File: src/rtl/spi_master_shifter.sv
// SPI mode-0 master shifter: one DATA_W-bit full-duplex word per start, MSB first,
// with a CLK_DIV-cycle lead-in and trail-out around the SCLK burst.
module spi_master_shifter #(
  parameter int DATA_W  = 8,
  parameter int CLK_DIV = 2
) (
  input  logic              CLK,
  input  logic              CLR,
  input  logic              start,
  input  logic [DATA_W-1:0] tx_data,
  output logic              busy,
  output logic              done,
  output logic [DATA_W-1:0] rx_data,
  output logic              SCLK,
  output logic              MOSI,
  input  logic              MISO,
  output logic              CS_N
);

  localparam int DIV_W = (CLK_DIV > 1) ? $clog2(CLK_DIV) : 1;
  localparam int BIT_W = $clog2(DATA_W);
  localparam logic [DIV_W-1:0] DIV_LAST = DIV_W'(CLK_DIV - 1);
  localparam logic [BIT_W-1:0] BIT_LAST = BIT_W'(DATA_W - 1);

  typedef enum logic [1:0] {IDLE, LEAD, XFER, TRAIL} state_t;

  state_t state, state_nxt;

  logic [DIV_W-1:0]  div_cnt, div_cnt_nxt;
  logic [BIT_W-1:0]  bit_cnt, bit_cnt_nxt;
  logic [DATA_W-1:0] tx_sr, tx_sr_nxt;
  logic [DATA_W-1:0] rx_sr, rx_sr_nxt;
  logic [DATA_W-1:0] rx_data_nxt;
  logic              sclk_nxt, mosi_nxt, cs_n_nxt, busy_nxt, done_nxt;
  logic              phase_end, last_bit, miso_bit;

  assign phase_end = (div_cnt == DIV_LAST);
  assign last_bit  = (bit_cnt == BIT_LAST);
  // Floating or unknown MISO is taken as 0 rather than propagated.
  assign miso_bit  = (MISO === 1'b1);

  always_ff @(posedge CLK or posedge CLR) begin
    if (CLR) state <= IDLE;
    else     state <= state_nxt;
  end

  always_comb begin
    state_nxt = state;
    unique case (state)
      IDLE:    if (start) state_nxt = LEAD;
      LEAD:    if (phase_end) state_nxt = XFER;
      XFER:    if (phase_end && SCLK && last_bit) state_nxt = TRAIL;
      TRAIL:   if (phase_end) state_nxt = IDLE;
      default: state_nxt = IDLE;
    endcase
  end

  // Every output is produced here as a next value and registered below; the SCLK
  // register doubles as the half-period phase flag during XFER.
  always_comb begin
    div_cnt_nxt = phase_end ? '0 : div_cnt + DIV_W'(1);
    bit_cnt_nxt = bit_cnt;
    tx_sr_nxt   = tx_sr;
    rx_sr_nxt   = rx_sr;
    rx_data_nxt = rx_data;
    sclk_nxt    = 1'b0;
    mosi_nxt    = MOSI;
    cs_n_nxt    = CS_N;
    busy_nxt    = busy;
    done_nxt    = 1'b0;
    unique case (state)
      IDLE: begin
        div_cnt_nxt = '0;
        mosi_nxt    = 1'b0;
        if (start) begin
          tx_sr_nxt   = tx_data;
          bit_cnt_nxt = '0;
          mosi_nxt    = tx_data[DATA_W-1];
          cs_n_nxt    = 1'b0;
          busy_nxt    = 1'b1;
        end
      end
      LEAD: ;
      XFER: begin
        sclk_nxt = SCLK;
        if (phase_end) begin
          if (!SCLK) begin
            sclk_nxt  = 1'b1;
            rx_sr_nxt = {rx_sr[DATA_W-2:0], miso_bit};
          end else begin
            sclk_nxt = 1'b0;
            if (!last_bit) begin
              bit_cnt_nxt = bit_cnt + BIT_W'(1);
              tx_sr_nxt   = {tx_sr[DATA_W-2:0], 1'b0};
              mosi_nxt    = tx_sr[DATA_W-2];
            end
          end
        end
      end
      TRAIL: begin
        if (phase_end) begin
          cs_n_nxt    = 1'b1;
          busy_nxt    = 1'b0;
          done_nxt    = 1'b1;
          mosi_nxt    = 1'b0;
          rx_data_nxt = rx_sr;
        end
      end
      default: ;
    endcase
  end

  always_ff @(posedge CLK or posedge CLR) begin
    if (CLR) begin
      div_cnt <= '0;
      bit_cnt <= '0;
      tx_sr   <= '0;
      rx_sr   <= '0;
      rx_data <= '0;
      SCLK    <= 1'b0;
      MOSI    <= 1'b0;
      CS_N    <= 1'b1;
      busy    <= 1'b0;
      done    <= 1'b0;
    end else begin
      div_cnt <= div_cnt_nxt;
      bit_cnt <= bit_cnt_nxt;
      tx_sr   <= tx_sr_nxt;
      rx_sr   <= rx_sr_nxt;
      rx_data <= rx_data_nxt;
      SCLK    <= sclk_nxt;
      MOSI    <= mosi_nxt;
      CS_N    <= cs_n_nxt;
      busy    <= busy_nxt;
      done    <= done_nxt;
    end
  end

endmodule

File: config.mk
export PLATFORM = ihp-sg13g2
export DESIGN_NAME = spi_master_shifter
export DESIGN_NICKNAME = d
export VERILOG_FILES = /design/src/rtl/spi_master_shifter.sv
export SDC_FILE = /design/constraint.sdc
export NUM_CORES = 1
export LEC_CHECK = 0
export BUFFER_PORTS_ARGS = -buffer_cell sg13g2_buf_2
export CELL_PAD_IN_SITES_DETAIL_PLACEMENT = 0
export CELL_PAD_IN_SITES_GLOBAL_PLACEMENT = 2
export CORE_ASPECT_RATIO = 1.1
export CORE_MARGIN = 35
export CORE_UTILIZATION = 36
export DETAILED_ROUTE_END_ITERATION = 8
export GPL_TIMING_DRIVEN = 0
export PLACE_DENSITY_LB_ADDON = 0.1
export RECOVER_POWER = 50
export SLEW_MARGIN = 15
export SYNTH_ARGS = -nofsm -noshare
export SYNTH_HDL_FRONTEND = slang
export SYNTH_SLANG_ARGS = --single-unit
export TNS_END_PERCENT = 50
File: constraint.sdc
create_clock -name CLK -period 0.83 [get_ports CLK]
set_input_delay 0.083 -clock CLK [delete_from_list [all_inputs] [get_ports CLK]]
set_output_delay 0.083 -clock CLK [all_outputs]
set_load 0.01 [all_outputs]
* Word level (Yosys, flattened, before mapping)
Index checks and enable logic that the tools add are counted.
W data, S select, Z words.
** Word-level totals
- Register bits :: 34
- Bits in latches :: 0
- Bits in writable memories :: 0
- Bits in read-only memories :: 0
- Output and inout port bits :: 13
- Word-level logic and storage cells :: 71
- Memories :: 0
** Cells by class
- Add/sub/neg operators :: 2
- $mul :: 0
- Divide/modulo/power cells :: 0
- Magnitude comparators :: 0
- Eq/ne operators :: 12
- Shift-type cells :: 0
- Multiplexer cells :: 33
- Bitwise logic cells :: 1
- Reductions and logical operators :: 12
** Operators with widths (count)
- $mux W7 :: 4
- $mux W1 :: 15
- $ne A2 B2 Y1 const B :: 7
- $pmux W7 S2 :: 1
- $mux W3 :: 4
- $reduce_and A5 Y1 :: 2
- $mux W2 :: 4
- $pmux W2 S4 :: 1
- $pmux W3 S2 :: 1
- $reduce_and A3 Y1 :: 2
- $eq A2 B2 Y1 const B :: 2
- $pmux W1 S2 :: 2
- $reduce_and A4 Y1 :: 1
- $reduce_bool A2 Y1 :: 2
- $add A3 B1 Y3 const B :: 1
- $eq A3 B3 Y1 const B :: 1
- $pmux W1 S3 :: 1
- $reduce_bool A3 Y1 :: 1
- $eq A2 B1 Y1 const B :: 1
- $logic_and A1 B1 Y1 :: 2
- $logic_not A2 Y1 :: 1
- $reduce_and A2 Y1 :: 1
- $add A1 B1 Y1 const B :: 1
- $eqx A1 B1 Y1 const B :: 1
- $not A1 Y1 :: 1

* Logic depth before layout (Yosys ltp)
Gate-level depths: netlist of run 1.
- Word-level depth :: 5
- Gate-level depth with buffers :: 6

* Worst setup path after synthesis of run 1
OpenSTA, ideal clock, no wires.
- Path kind :: register to register
- From :: reg div_cnt
- To :: reg rx_sr[1]
- Setup time :: 122 ps
- Data arrival time :: 800 ps
- Data required time :: 708 ps
- Path slack :: -91 ps
- Stages on the path, launching flop included :: 4
- Buffers on the path :: 0
- Clock period less this slack :: 921 ps
- Cell sequence :: dfrbpq_1 > nand2_2 > nor3_2 > mux2_1
** On the way
- Longest elaborated chain between the ends :: 1
** RTL lines
- from (decl) :: line 29 : logic [DIV_W-1:0] div_cnt, div_cnt_nxt;
- from (signal assigned) :: line 126 : div_cnt <= div_cnt_nxt;
- $reduce_and A3 Y1 (no line)
- to (signal assigned) :: line 129 : rx_sr <= rx_sr_nxt;
- to (decl) :: line 32 : logic [DATA_W-1:0] rx_sr, rx_sr_nxt;
No other way between the ends.
A chain may end at the register's enable or synchronous reset.

* Final worst setup path of run 1
- From :: reg state[1]
- To :: reg tx_sr[3]
** On the way
- Longest elaborated chain between the ends :: 3
** RTL lines
- from (decl) :: line 27 : state_t state, state_nxt;
- from (signal assigned) :: line 44 : else state <= state_nxt;
- $eq A2 B2 Y1 / $logic_not A2 Y1 (equally long branches) :: line 71 : unique case (state)
- $ne A2 B2 Y1 (no line) / $reduce_bool A2 Y1 (equally long branches)
- $reduce_and A5 Y1 (no line)
- to (signal assigned) :: line 128 : tx_sr <= tx_sr_nxt;
- to (decl) :: line 31 : logic [DATA_W-1:0] tx_sr, tx_sr_nxt;
Several ways; a longest one is shown, not always the timed one.

==> out/qor.csv, run 1 <==
stage,metric,value,unit
timing,drv_slew,0,
critical_path,crit_type,flop to flop,
synthesis,yosysSeqAreaShare,61.32,%
clock_network,clk_latency,230,ps
clock_network,clock-root-buffer,buf_4,
synthesis,synthCells,117,
critical_path,slowest_delay,230,ps
grt,grt_pass1_vias,1063,
flow_run,drv_cap,0,
critical_path,r2r-start,state[1],
layout,fillers,424,
hold_path,holdCritPathClass,primary input to flop,
timing,hold_violations,0,
drt,vias_per_cell,5.475,
layout,nets,185,
layout,design_area,3299,um2
critical_path,crit_required,940,ps
timing,drv_fanout,0,
layout,num_antenna_cells,0,
pwr,power_frac_comb,28.3,%
timing,period_needed,898.1,ps
floorplanning,die-area,24620,um2
grt,grt_use_total,2.759,%
floorplanning,n_tap_cell,0,
floorplanning,boundaryPins,25,
synthesis,syn_area,2716,um2
placement,port_buffers,24,
critical_path,path_buf_inv,1,
pwr,cellPowerDensity,1845,nW/um2
hold_path,whs_path_depth,2,
timing,setup_violations,24,
critical_path,reg2reg_to,tx_sr[3],
grt,antenna_found_initial,0,
floorplanning,row_count,23,
synthesis,avgSynthCellArea,23.22,um2
floorplanning,start_util,37.84,%
placement,hpwl,3457,um
critical_path,cp-end-kind,flop,
synthesis,synth.distinct_cells,26,
drt,drt-initial-drc-count,55,
drt,drc,0,
timing,clock.fmax,1113,MHz
critical_path,cp.arrival,1010,ps
drt,antenna_left,0,
pwr,p_clk_share,13.4,%
timing,setup_slack,-68.08,ps
critical_path,reg2reg_depth,5,
critical_path,crit_chain,"nand2b_2, a21oi_2, o21ai_1, buf_4, mux2_1",
floorplanning,core,7178,um2
layout,drive_above_1_share,28.25,%
drt,drtPass1Iterations,4,
floorplanning,die_w,152.8,um
clock_network,htree_levels,3,
floorplanning,die_height,161.1,um
pwr,p_total,6.086,mW
critical_path,critPathTopFamily,flip-flops,
placement,dpl_cell_area,3003,um2
grt,grt_pass1_wl,7257,um
timing,final.period_utilization,108.2,%
critical_path,r2r_slack,-70,ps
critical_path,start_kind,flop,
timing,rsz0062_at_grt,true,
timing,fin_worst_skew,5.122,ps
grt,overflow,0,
timing,max_slew.worst_pin.slew,225.9,ps
pwr,p_switching,1.376,mW
clock_network,clock-sinks,34,
synthesis,synth_warnings,1,
pwr,p_leak,262.0,nW
pwr,switching_share,22.61,%
drt,wl,4762,um
status,outcome,finished with violations,
drt,vias,969,
hold_path,holdPathEnd,rx_sr[0],
drt,avgRoutedWirePerCell,26.90,um
pwr,seqPwrFrac,58.3,%
clock_network,tritoncts,done,
hold_path,min_from,MISO,
synthesis,yosys_register_bits,34,
placement,place.gp.congestion,0.4991,
pwr,peakVddDrop,8.370,mV
critical_path,worst_path_max_delay_cell,dfrbpq_2,
layout,area_delta_synth_final,21.44,%
critical_path,crit_fanout,8,
timing,relSlewSlack,90.99,%
status,violations,setup timing,
clock_network,cts_buffer_depth,2,
synthesis,syn-num-nets,129,
clock_network,cts_buffers,9,
pwr,internal-power,4.710,mW
grt,grt_max_degree,9,
clock_network,clk_pin_slew,40,ps
-- cells by family (layout without fill, tap and decap cells) --
group,after synthesis,in the layout,share of synthesized area (%)
simple gates,19,19,6.947
compound gates,17,17,6.078
flops,34,34,61.32
buf+inv,15,75,4.542
mux,30,30,20.04
xor+xnor,2,2,1.069
-- worst max path at each step --
stage / startpoint / endpoint / slack [ps] / cells after the start
finish: state[1] / tx_sr[3] / -70 / 5
global route: state[1] / tx_sr[3] / -120 / 5
global placement: state[1] / rx_sr[0] / -220 / 4
CTS: state[1] / tx_sr[3] / -90 / 5
floorplan: state[1] / rx_sr[1] / -80 / 4
detailed placement: state[0] / tx_sr[1] / -410 / 7
-- cell usage after synthesis --
library cell,number,area [um2]
a21o_1,1,12.70
a21oi_1,7,63.50
a21oi_2,1,14.52
a22oi_1,1,10.85
and2_1,1,9.072
and3_1,1,12.70
buf_1,1,7.258
buf_2,1,9.072
buf_4,2,29.03
buf_8,1,23.59
dfrbpq_1,34,1666
inv_1,10,54.43
mux2_1,30,544.3
nand2_1,1,7.258
nand2_2,1,10.89
nand2b_1,1,9.072
nand2b_2,1,14.52
nand3_1,4,36.29
nand3b_1,1,12.70
nor2_1,3,21.77
nor2b_1,2,18.14
nor3_1,1,9.072
nor3_2,1,16.33
o21ai_1,7,63.50
or2_2,1,10.89
xnor2_1,2,29.03
-- cells in the final DEF, fill, tap and decap left out, types with 2 or more instances in the layout --
master    Yosys  layout
mux2_1       30      30
dfrbpq_1     34      29
buf_2         1      25
buf_1         1      20
inv_1        10      16
buf_4         2      11
o21ai_1       7       7
a21oi_1       7       7
dfrbpq_2      0       5
nand3_1       4       4
nor2_1        3       3
buf_8         1       3
nor3_2        1       2
xnor2_1       2       2
nor2b_1       2       2
-- registers in the layout, indices dropped and copies added (netlist names), 2 cells and up --
name	count
bit_cnt	3
rx_data	8
rx_sr	8
state	2
tx_sr	7
-- metrics by stage --
step | cells | TNS (ps) | worst slack (ps) | util, % | hold slack (ps)
3_3_place_gp | 141 | -2875 | -222.5 | 40.93 | 278.1
2_1_floorplan | 117 | -928.6 | -80.73 | - | 206.7
6_report | 177 | -910.2 | -68.08 | 45.96 | 47.79
4_1_cts | 170 | -1091 | -92.01 | 45.27 | 40.73
3_5_place_dp | 150 | -6962 | -414.7 | 41.84 | 276.1
5_1_grt | 177 | -2262 | -124.9 | 45.96 | 28.59
-- layer usage --
layer	vias to the layer above	routed length [um]	global-route usage (%)
Metal1	547	-	-
Metal2	420	2603	6.645
Metal3	2	2156	4.588
Metal4	0	2	0
Metal5	-	0	0
-- worst register-to-register path: cells and delay by family (launching register included) --
kind	cells	stage delay (ps)
and+or+nand+nor	1	120
buffers and inverters	1	150
DFF	1	230
muxes	1	170
AOI/OAI and AO/OA	2	110
-- repair_timing --
item	CTS	global route
gates resized for setup	13	0
endpoints found under the setup margin	28	27
setup buffers	8	7
pin swaps	5	3
cloned	0	0
hold buffers	0	0
-- power by group through the flow --
stage               registers [mW]  logic (mW)  clock network (mW)
detailed placement            3.54        1.62                   0
global placement              3.53        1.57                   0
global route                  3.62        1.89               0.913
finish                        3.55        1.72               0.816
CTS                           3.58        1.70               0.841
floorplan                     3.50        1.14                   0
-- layout make-up --
class / count / area [um2] / area share, %
buffer: 2 / 21.77 / 0.6601
sequential: 34 / 1675 / 50.77
inverter: 10 / 54.43 / 1.650
clock buffer: 9 / 130.6 / 3.960
clock inverter: 6 / 32.66 / 0.9901
multi-input combinational: 68 / 934.4 / 28.33
timing repair buffer: 48 / 450.0 / 13.64
Power figures use the tool's default switching activity.
==> run 2, diff against run 1 <==
BUFFER_PORTS_ARGS = not set   (was -buffer_cell sg13g2_buf_2)
CORE_UTILIZATION = 39   (was 36)
DONT_BUFFER_PORTS = 1   (was not set)
==> run 2 against run 1 <==
Effect of this change: the flow still finishes with violations (setup timing); combinational power down 8%; register-to-register slack about the same; die area down 4.3%; sequential power up 2%; global-route usage up 0.083 points; largest cell class unchanged; utilization up 1.9 points; largest power group unchanged; critical endpoint is now tx_sr[2]; non-clock buffer count down 22.
==> out/qor.csv, run 2 (same netlist as run 1, synthesis figures left out) <==
stage,metric,value,unit,change
grt,overflow,0,,unchanged
floorplanning,boundaryPins,25,,unchanged
hold_path,holdCritPathClass,primary input to flop,,
timing,drv_fanout,0,,unchanged
drt,drtPass1Iterations,4,,unchanged
clock_network,htree_levels,3,,unchanged
layout,area_delta_synth_final,16.10,%,
clock_network,cts_buffers,9,,unchanged
floorplanning,die_w,149.6,um,-2.1%
drt,vias_per_cell,5.923,,+8.2%
drt,drc,0,,unchanged
critical_path,cp-end-kind,flop,,
grt,grt_pass1_vias,1021,,-4.0%
timing,rsz0062_at_grt,true,,
drt,vias,924,,-4.6%
timing,fin_worst_skew,6.618,ps,+1.496 ps
status,outcome,finished with violations,,
layout,nets,163,,-12%
layout,multiInputGateArea,939.9,um2,+0.58%
critical_path,crit_type,flop to flop,,
clock_network,clk_latency,220,ps,about the same
grt,grt_use_total,2.843,%,+0.083 points
placement,place_ws,-439.0,ps,-24.31 ps
placement,place.gp.congestion,0.4868,,-2.5%
timing,setup_slack,-55.12,ps,+12.95 ps
clock_network,clock-sinks,34,,unchanged
grt,grt_pass1_wl,6962,um,-4.1%
layout,final_common_cell,mux2_1,,
layout,reg_top3,"rx_data: 8 flops, rx_sr: 8 flops, tx_sr: 7 flops",,
drt,antenna_left,0,,unchanged
timing,holdWs,44.55,ps,-3.243 ps
pwr,cellPowerDensity,1916,nW/um2,+3.8%
floorplanning,row_count,22,,-4.3%
timing,final.period_utilization,106.6,%,-1.6 points
floorplanning,n_tap_cell,0,,unchanged
layout,fillers,376,,-11%
layout,drive_above_1_share,21.79,%,-6.5 points
layout,design_area,3153,um2,-4.4%
timing,relSlewSlack,90.67,%,-0.32 points
floorplanning,die-area,23560,um2,-4.3%
placement,port_buffers,0,,-100%
timing,period_needed,885.1,ps,-12.95 ps
floorplanning,die_height,157.5,um,-2.2%
layout,layout_common_cells,"mux2_1, dfrbpq_1, inv_1, buf_1, buf_4",,
timing,tns,-791.0,ps,+119.2 ps
pwr,p_total,6.041,mW,-0.75%
placement,hpwl,3362,um,-2.8%
placement,dpl_cell_area,2778,um2,-7.5%
drt,avgRoutedWirePerCell,29.62,um,+10%
timing,hold_violations,0,,unchanged
pwr,peakVddDrop,10.38,mV,+24%
critical_path,crit_required,940,ps,about the same
clock_network,cts_buffer_depth,2,,unchanged
timing,clock.fmax,1130,MHz,+1.5%
floorplanning,start_util,41.24,%,+3.4 points
clock_network,clk_pin_slew,40,ps,about the same
grt,antenna_found_initial,0,,unchanged
drt,drt-initial-drc-count,40,,-27%
timing,drv_slew,0,,unchanged
flow_run,drv_cap,0,,unchanged
layout,seq_area,1675,um2,unchanged
status,violations,setup timing,,
critical_path,cp.arrival,990,ps,-20 ps
timing,setup_violations,18,,-25%
critical_path,start_kind,flop,,
pwr,p_leak,233.0,nW,-11%
timing,max_slew.worst_pin.slew,234.0,ps,+8.118 ps
floorplanning,core,6586,um2,-8.2%
clock_network,clock-root-buffer,buf_4,,
drt,wl,4621,um,-3.0%
layout,num_antenna_cells,0,,unchanged
critical_path,crit_fanout,8,,unchanged
clock_network,tritoncts,done,,
grt,grt_max_degree,9,,unchanged
==> run 2: changes by cell type in the layout (fill, tap and decap cells not counted) <==
| cell | delta |
|---|---|
| buf_1 | -5 |
| buf_2 | -18 |
| buf_4 | -1 |
| buf_8 | +2 |
| dlygate4sd3_1 | +1 |
| nand2b_1 | -1 |
| nand2b_2 | +1 |
==> run 2: critical path, cell delays in order (launching register included) <==
cell	delay, ps
dfrbpq_2	220
nand2b_2	110
a21oi_2	60
o21ai_1	50
buf_4	150
mux2_1	170
==> run 2: area by class of cell <==
cell class,instances,area share [%]
multi-input cells,68,29.80
plain buffers,2,0.7480
clock inverters,6,1.036
repair buffers,26,9.206
inverters,10,1.726
clock buffers,10,4.373
flip-flops and latches,34,53.11
==> run 2: metal layers <==
metal	share of wire, %	routed length, um	GRT usage, %	vias to the layer above
Metal2	56	2609	7.305	419
Metal3	43	2004	4.381	2
Metal5	0	0	0	-
Metal1	-	-	-	503
Metal4	0.15	7	0	0
==> run 2: final timing paths <==
| check | slack, ps | cells past startpoint | start | end |
|---|---|---|---|---|
| worst max register to register | -60 | 5 | state[1] | tx_sr[2] |
| worst min-delay path | 40 | 2 | tx_data[0] | tx_sr[0] |
| min in group asynchronous | 180 | 2 | CLR | rx_data[5] |
| worst max-delay path | -60 | 5 | state[1] | tx_sr[2] |
| worst min register to register | 310 | 1 | div_cnt | div_cnt |
| max in group asynchronous | 90 | 4 | CLR | rx_data[4] |
==> run 2: timing repair <==
item                       CTS  global route
setup buffers               11             6
hold endpoints to repair     1             0
setup endpoints to repair   29            28
pin swaps                    4             7
hold buffers                 1             0
resized for setup           16             6
==> run 2: per-stage QoR <==
step	util (%)	cells
detailed placement	42.18	125
global placement	41.29	117
CTS	47.27	151
global route	47.88	156
floorplan	-	117
finish	47.88	156
==> run 2: where the power goes <==
group,total [mW],internal (mW),switching (mW)
sequential,3.63,3.23,0.394
clock,0.829,0.432,0.397
combinational,1.59,1.02,0.567
total,6.04,4.68,1.36
==> run 3, diff against run 2 <==
CORE_MARGIN = not set   (was 35)
==> run 3 against run 2 <==
Effect of this change: the flow still finishes with violations (setup timing); critical endpoint is now tx_sr[3]; register-to-register slack lost 30 ps; utilization shrank 0.11 points; largest power group unchanged; routed wire length shrank 12%.
==> out/qor.csv, run 3 (same netlist as run 1, synthesis figures left out) <==
stage,metric,value,unit,change
layout,seq_area,1673,um2,-0.11%
hold_path,whs_path_depth,2,,unchanged
placement,hpwl,2858,um,-15%
critical_path,reg2reg_depth,6,,+1
critical_path,path_buf_inv,2,,+1
layout,layout_common_cells,"dfrbpq_1, mux2_1, buf_1, inv_1, buf_4",,
layout,postLayoutCoreUtil,47.77,%,-0.11 points
drt,antenna_left,0,,unchanged
drt,vias,915,,-0.97%
timing,setup_violations,26,,+8
grt,grt_use_total,4.413,%,+1.6 points
layout,nets,162,,-0.61%
placement,port_buffers,0,,unchanged
clock_network,tritoncts,done,,
timing,period_needed,910.7,ps,+25.61 ps
hold_path,min_from,tx_data[0],,
layout,drive_above_1_share,18.06,%,-3.7 points
clock_network,htree_levels,3,,unchanged
drt,avgRoutedWirePerCell,26.11,um,-12%
layout,num_antenna_cells,0,,unchanged
critical_path,crit_required,940,ps,about the same
placement,dpl_cell_area,2778,um2,unchanged
layout,design_area,3146,um2,-0.23%
floorplanning,boundaryPins,25,,unchanged
floorplanning,start_util,41.24,%,unchanged
grt,grt_pass1_vias,1002,,-1.9%
hold_path,holdPathEnd,tx_sr[0],,
grt,grt_max_degree,9,,unchanged
critical_path,worst_path_max_delay_cell,dfrbpq_1,,
timing,relSlewSlack,90.72,%,about the same
status,violations,setup timing,,
grt,overflow,0,,unchanged
critical_path,crit_fanout,8,,unchanged
clock_network,clk_pin_slew,40,ps,about the same
drt,drc,0,,unchanged
drt,drtPass1Iterations,4,,unchanged
floorplanning,die_height,122.5,um,-22%
critical_path,cp.arrival,1020,ps,+30 ps
timing,max_slew.worst_pin.slew,232.7,ps,-1.344 ps
pwr,peakVddDrop,10.98,mV,+5.8%
floorplanning,die_w,114.6,um,-23%
critical_path,reg2reg_to,tx_sr[3],,
drt,drt-initial-drc-count,40,,unchanged
floorplanning,die-area,14040,um2,-40%
flow_run,drv_cap,0,,unchanged
timing,fin_worst_skew,5.093,ps,-1.525 ps
floorplanning,core,6586,um2,unchanged
status,outcome,finished with violations,,
critical_path,critPathTopFamily,buffers and inverters,,
timing,holdWs,45.22,ps,+0.6739 ps
grt,grt_pass1_wl,6537,um,-6.1%
timing,final.period_utilization,109.7,%,+3.1 points
critical_path,slowest_delay,190,ps,-30 ps
critical_path,crit_type,flop to flop,,
layout,reg_top3,"rx_data: 8 flops, rx_sr: 8 flops, tx_sr: 7 flops",,
clock_network,clock-root-buffer,buf_4,,
pwr,cellPowerDensity,1913,nW/um2,-0.15%
hold_path,holdCritPathClass,primary input to flop,,
timing,setup_slack,-80.73,ps,-25.61 ps
clock_network,cts_buffer_depth,2,,unchanged
layout,multiInputGateArea,934.4,um2,-0.58%
drt,wl,4047,um,-12%
critical_path,start_kind,flop,,
clock_network,cts_buffers,9,,unchanged
timing,drv_slew,0,,unchanged
timing,drv_fanout,0,,unchanged
critical_path,r2r_slack,-80,ps,-30 ps
critical_path,cp-end-kind,flop,,
timing,rsz0062_at_grt,true,,
clock_network,clk_latency,230,ps,about the same
critical_path,crit_chain,"buf_8, nand2b_2, a21oi_2, o21ai_1, buf_4, mux2_1",,
critical_path,r2r-start,state[1],,
timing,clock.fmax,1098,MHz,-2.8%
layout,fillers,388,,+3.2%
grt,antenna_found_initial,0,,unchanged
layout,area_delta_synth_final,15.83,%,
drt,vias_per_cell,5.903,,-0.34%
clock_network,clock-sinks,34,,unchanged
floorplanning,row_count,22,,unchanged
placement,place.gp.congestion,0.4562,,-6.3%
timing,hold_violations,0,,unchanged
pwr,p_leak,233.8,nW,+0.31%
floorplanning,n_tap_cell,0,,unchanged
==> run 3: cell count changes in the layout (fill, tap and decap cells not counted) <==
cell | previous run | this run
nand2b_2 | 2 | 1
dfrbpq_2 | 5 | 4
buf_1 | 15 | 18
nand2b_1 | 0 | 1
dfrbpq_1 | 29 | 30
buf_8 | 5 | 6
buf_2 | 7 | 2
==> run 3: worst max-delay path by stage <==
stage | cells after the start | endpoint | from | slack [ps]
after floorplan | 4 | rx_sr[1] | state[1] | -80
after global placement | 4 | rx_sr[0] | state[1] | -200
final | 6 | tx_sr[3] | state[1] | -80
after CTS | 6 | tx_sr[4] | state[1] | -100
after detailed placement | 7 | tx_sr[2] | state[0] | -430
after global routing | 6 | tx_sr[3] | state[1] | -150
==> run 3: what timing repair did <==
item / CTS / global route
resized for setup: 14 / 1
pin swaps: 4 / 3
endpoints found under the setup margin: 29 / 29
setup buffers: 13 / 2
hold buffers: 1 / 0
endpoints found under the hold margin: 1 / 0
==> run 3: layer usage <==
metal	vias to the layer above	global-route usage, %	routed length (um)	part of all wire (%)
Metal5	-	0	0	0
Metal4	0	0	46	1.1
Metal3	7	6.781	1758	43
Metal2	405	11.24	2243	55
Metal1	503	-	-	-
==> run 3: layout make-up <==
class	instances	area share (%)
flip-flops and latches	34	53.17
plain buffers	3	1.499
repair buffers	24	8.478
clock buffers	10	4.383
clock inverters	6	1.038
multi-input cells	68	29.70
inverters	10	1.730
==> run 3: power breakdown <==
part           internal [mW]  switching (mW)
Sequential              3.23           0.359
Clock                  0.432           0.403
Combinational           1.02           0.571
==> run 3: stage by stage <==
stage	setup TNS (ps)	total power, mW	setup WS, ps	std cells
floorplan	-928.6	4.644	-80.73	117
global placement	-2870	4.901	-203.6	117
detailed placement	-7993	4.963	-430.8	125
CTS	-1431	6.080	-96.76	153
global route	-2542	6.354	-151.2	155
finish	-1061	6.017	-80.73	155
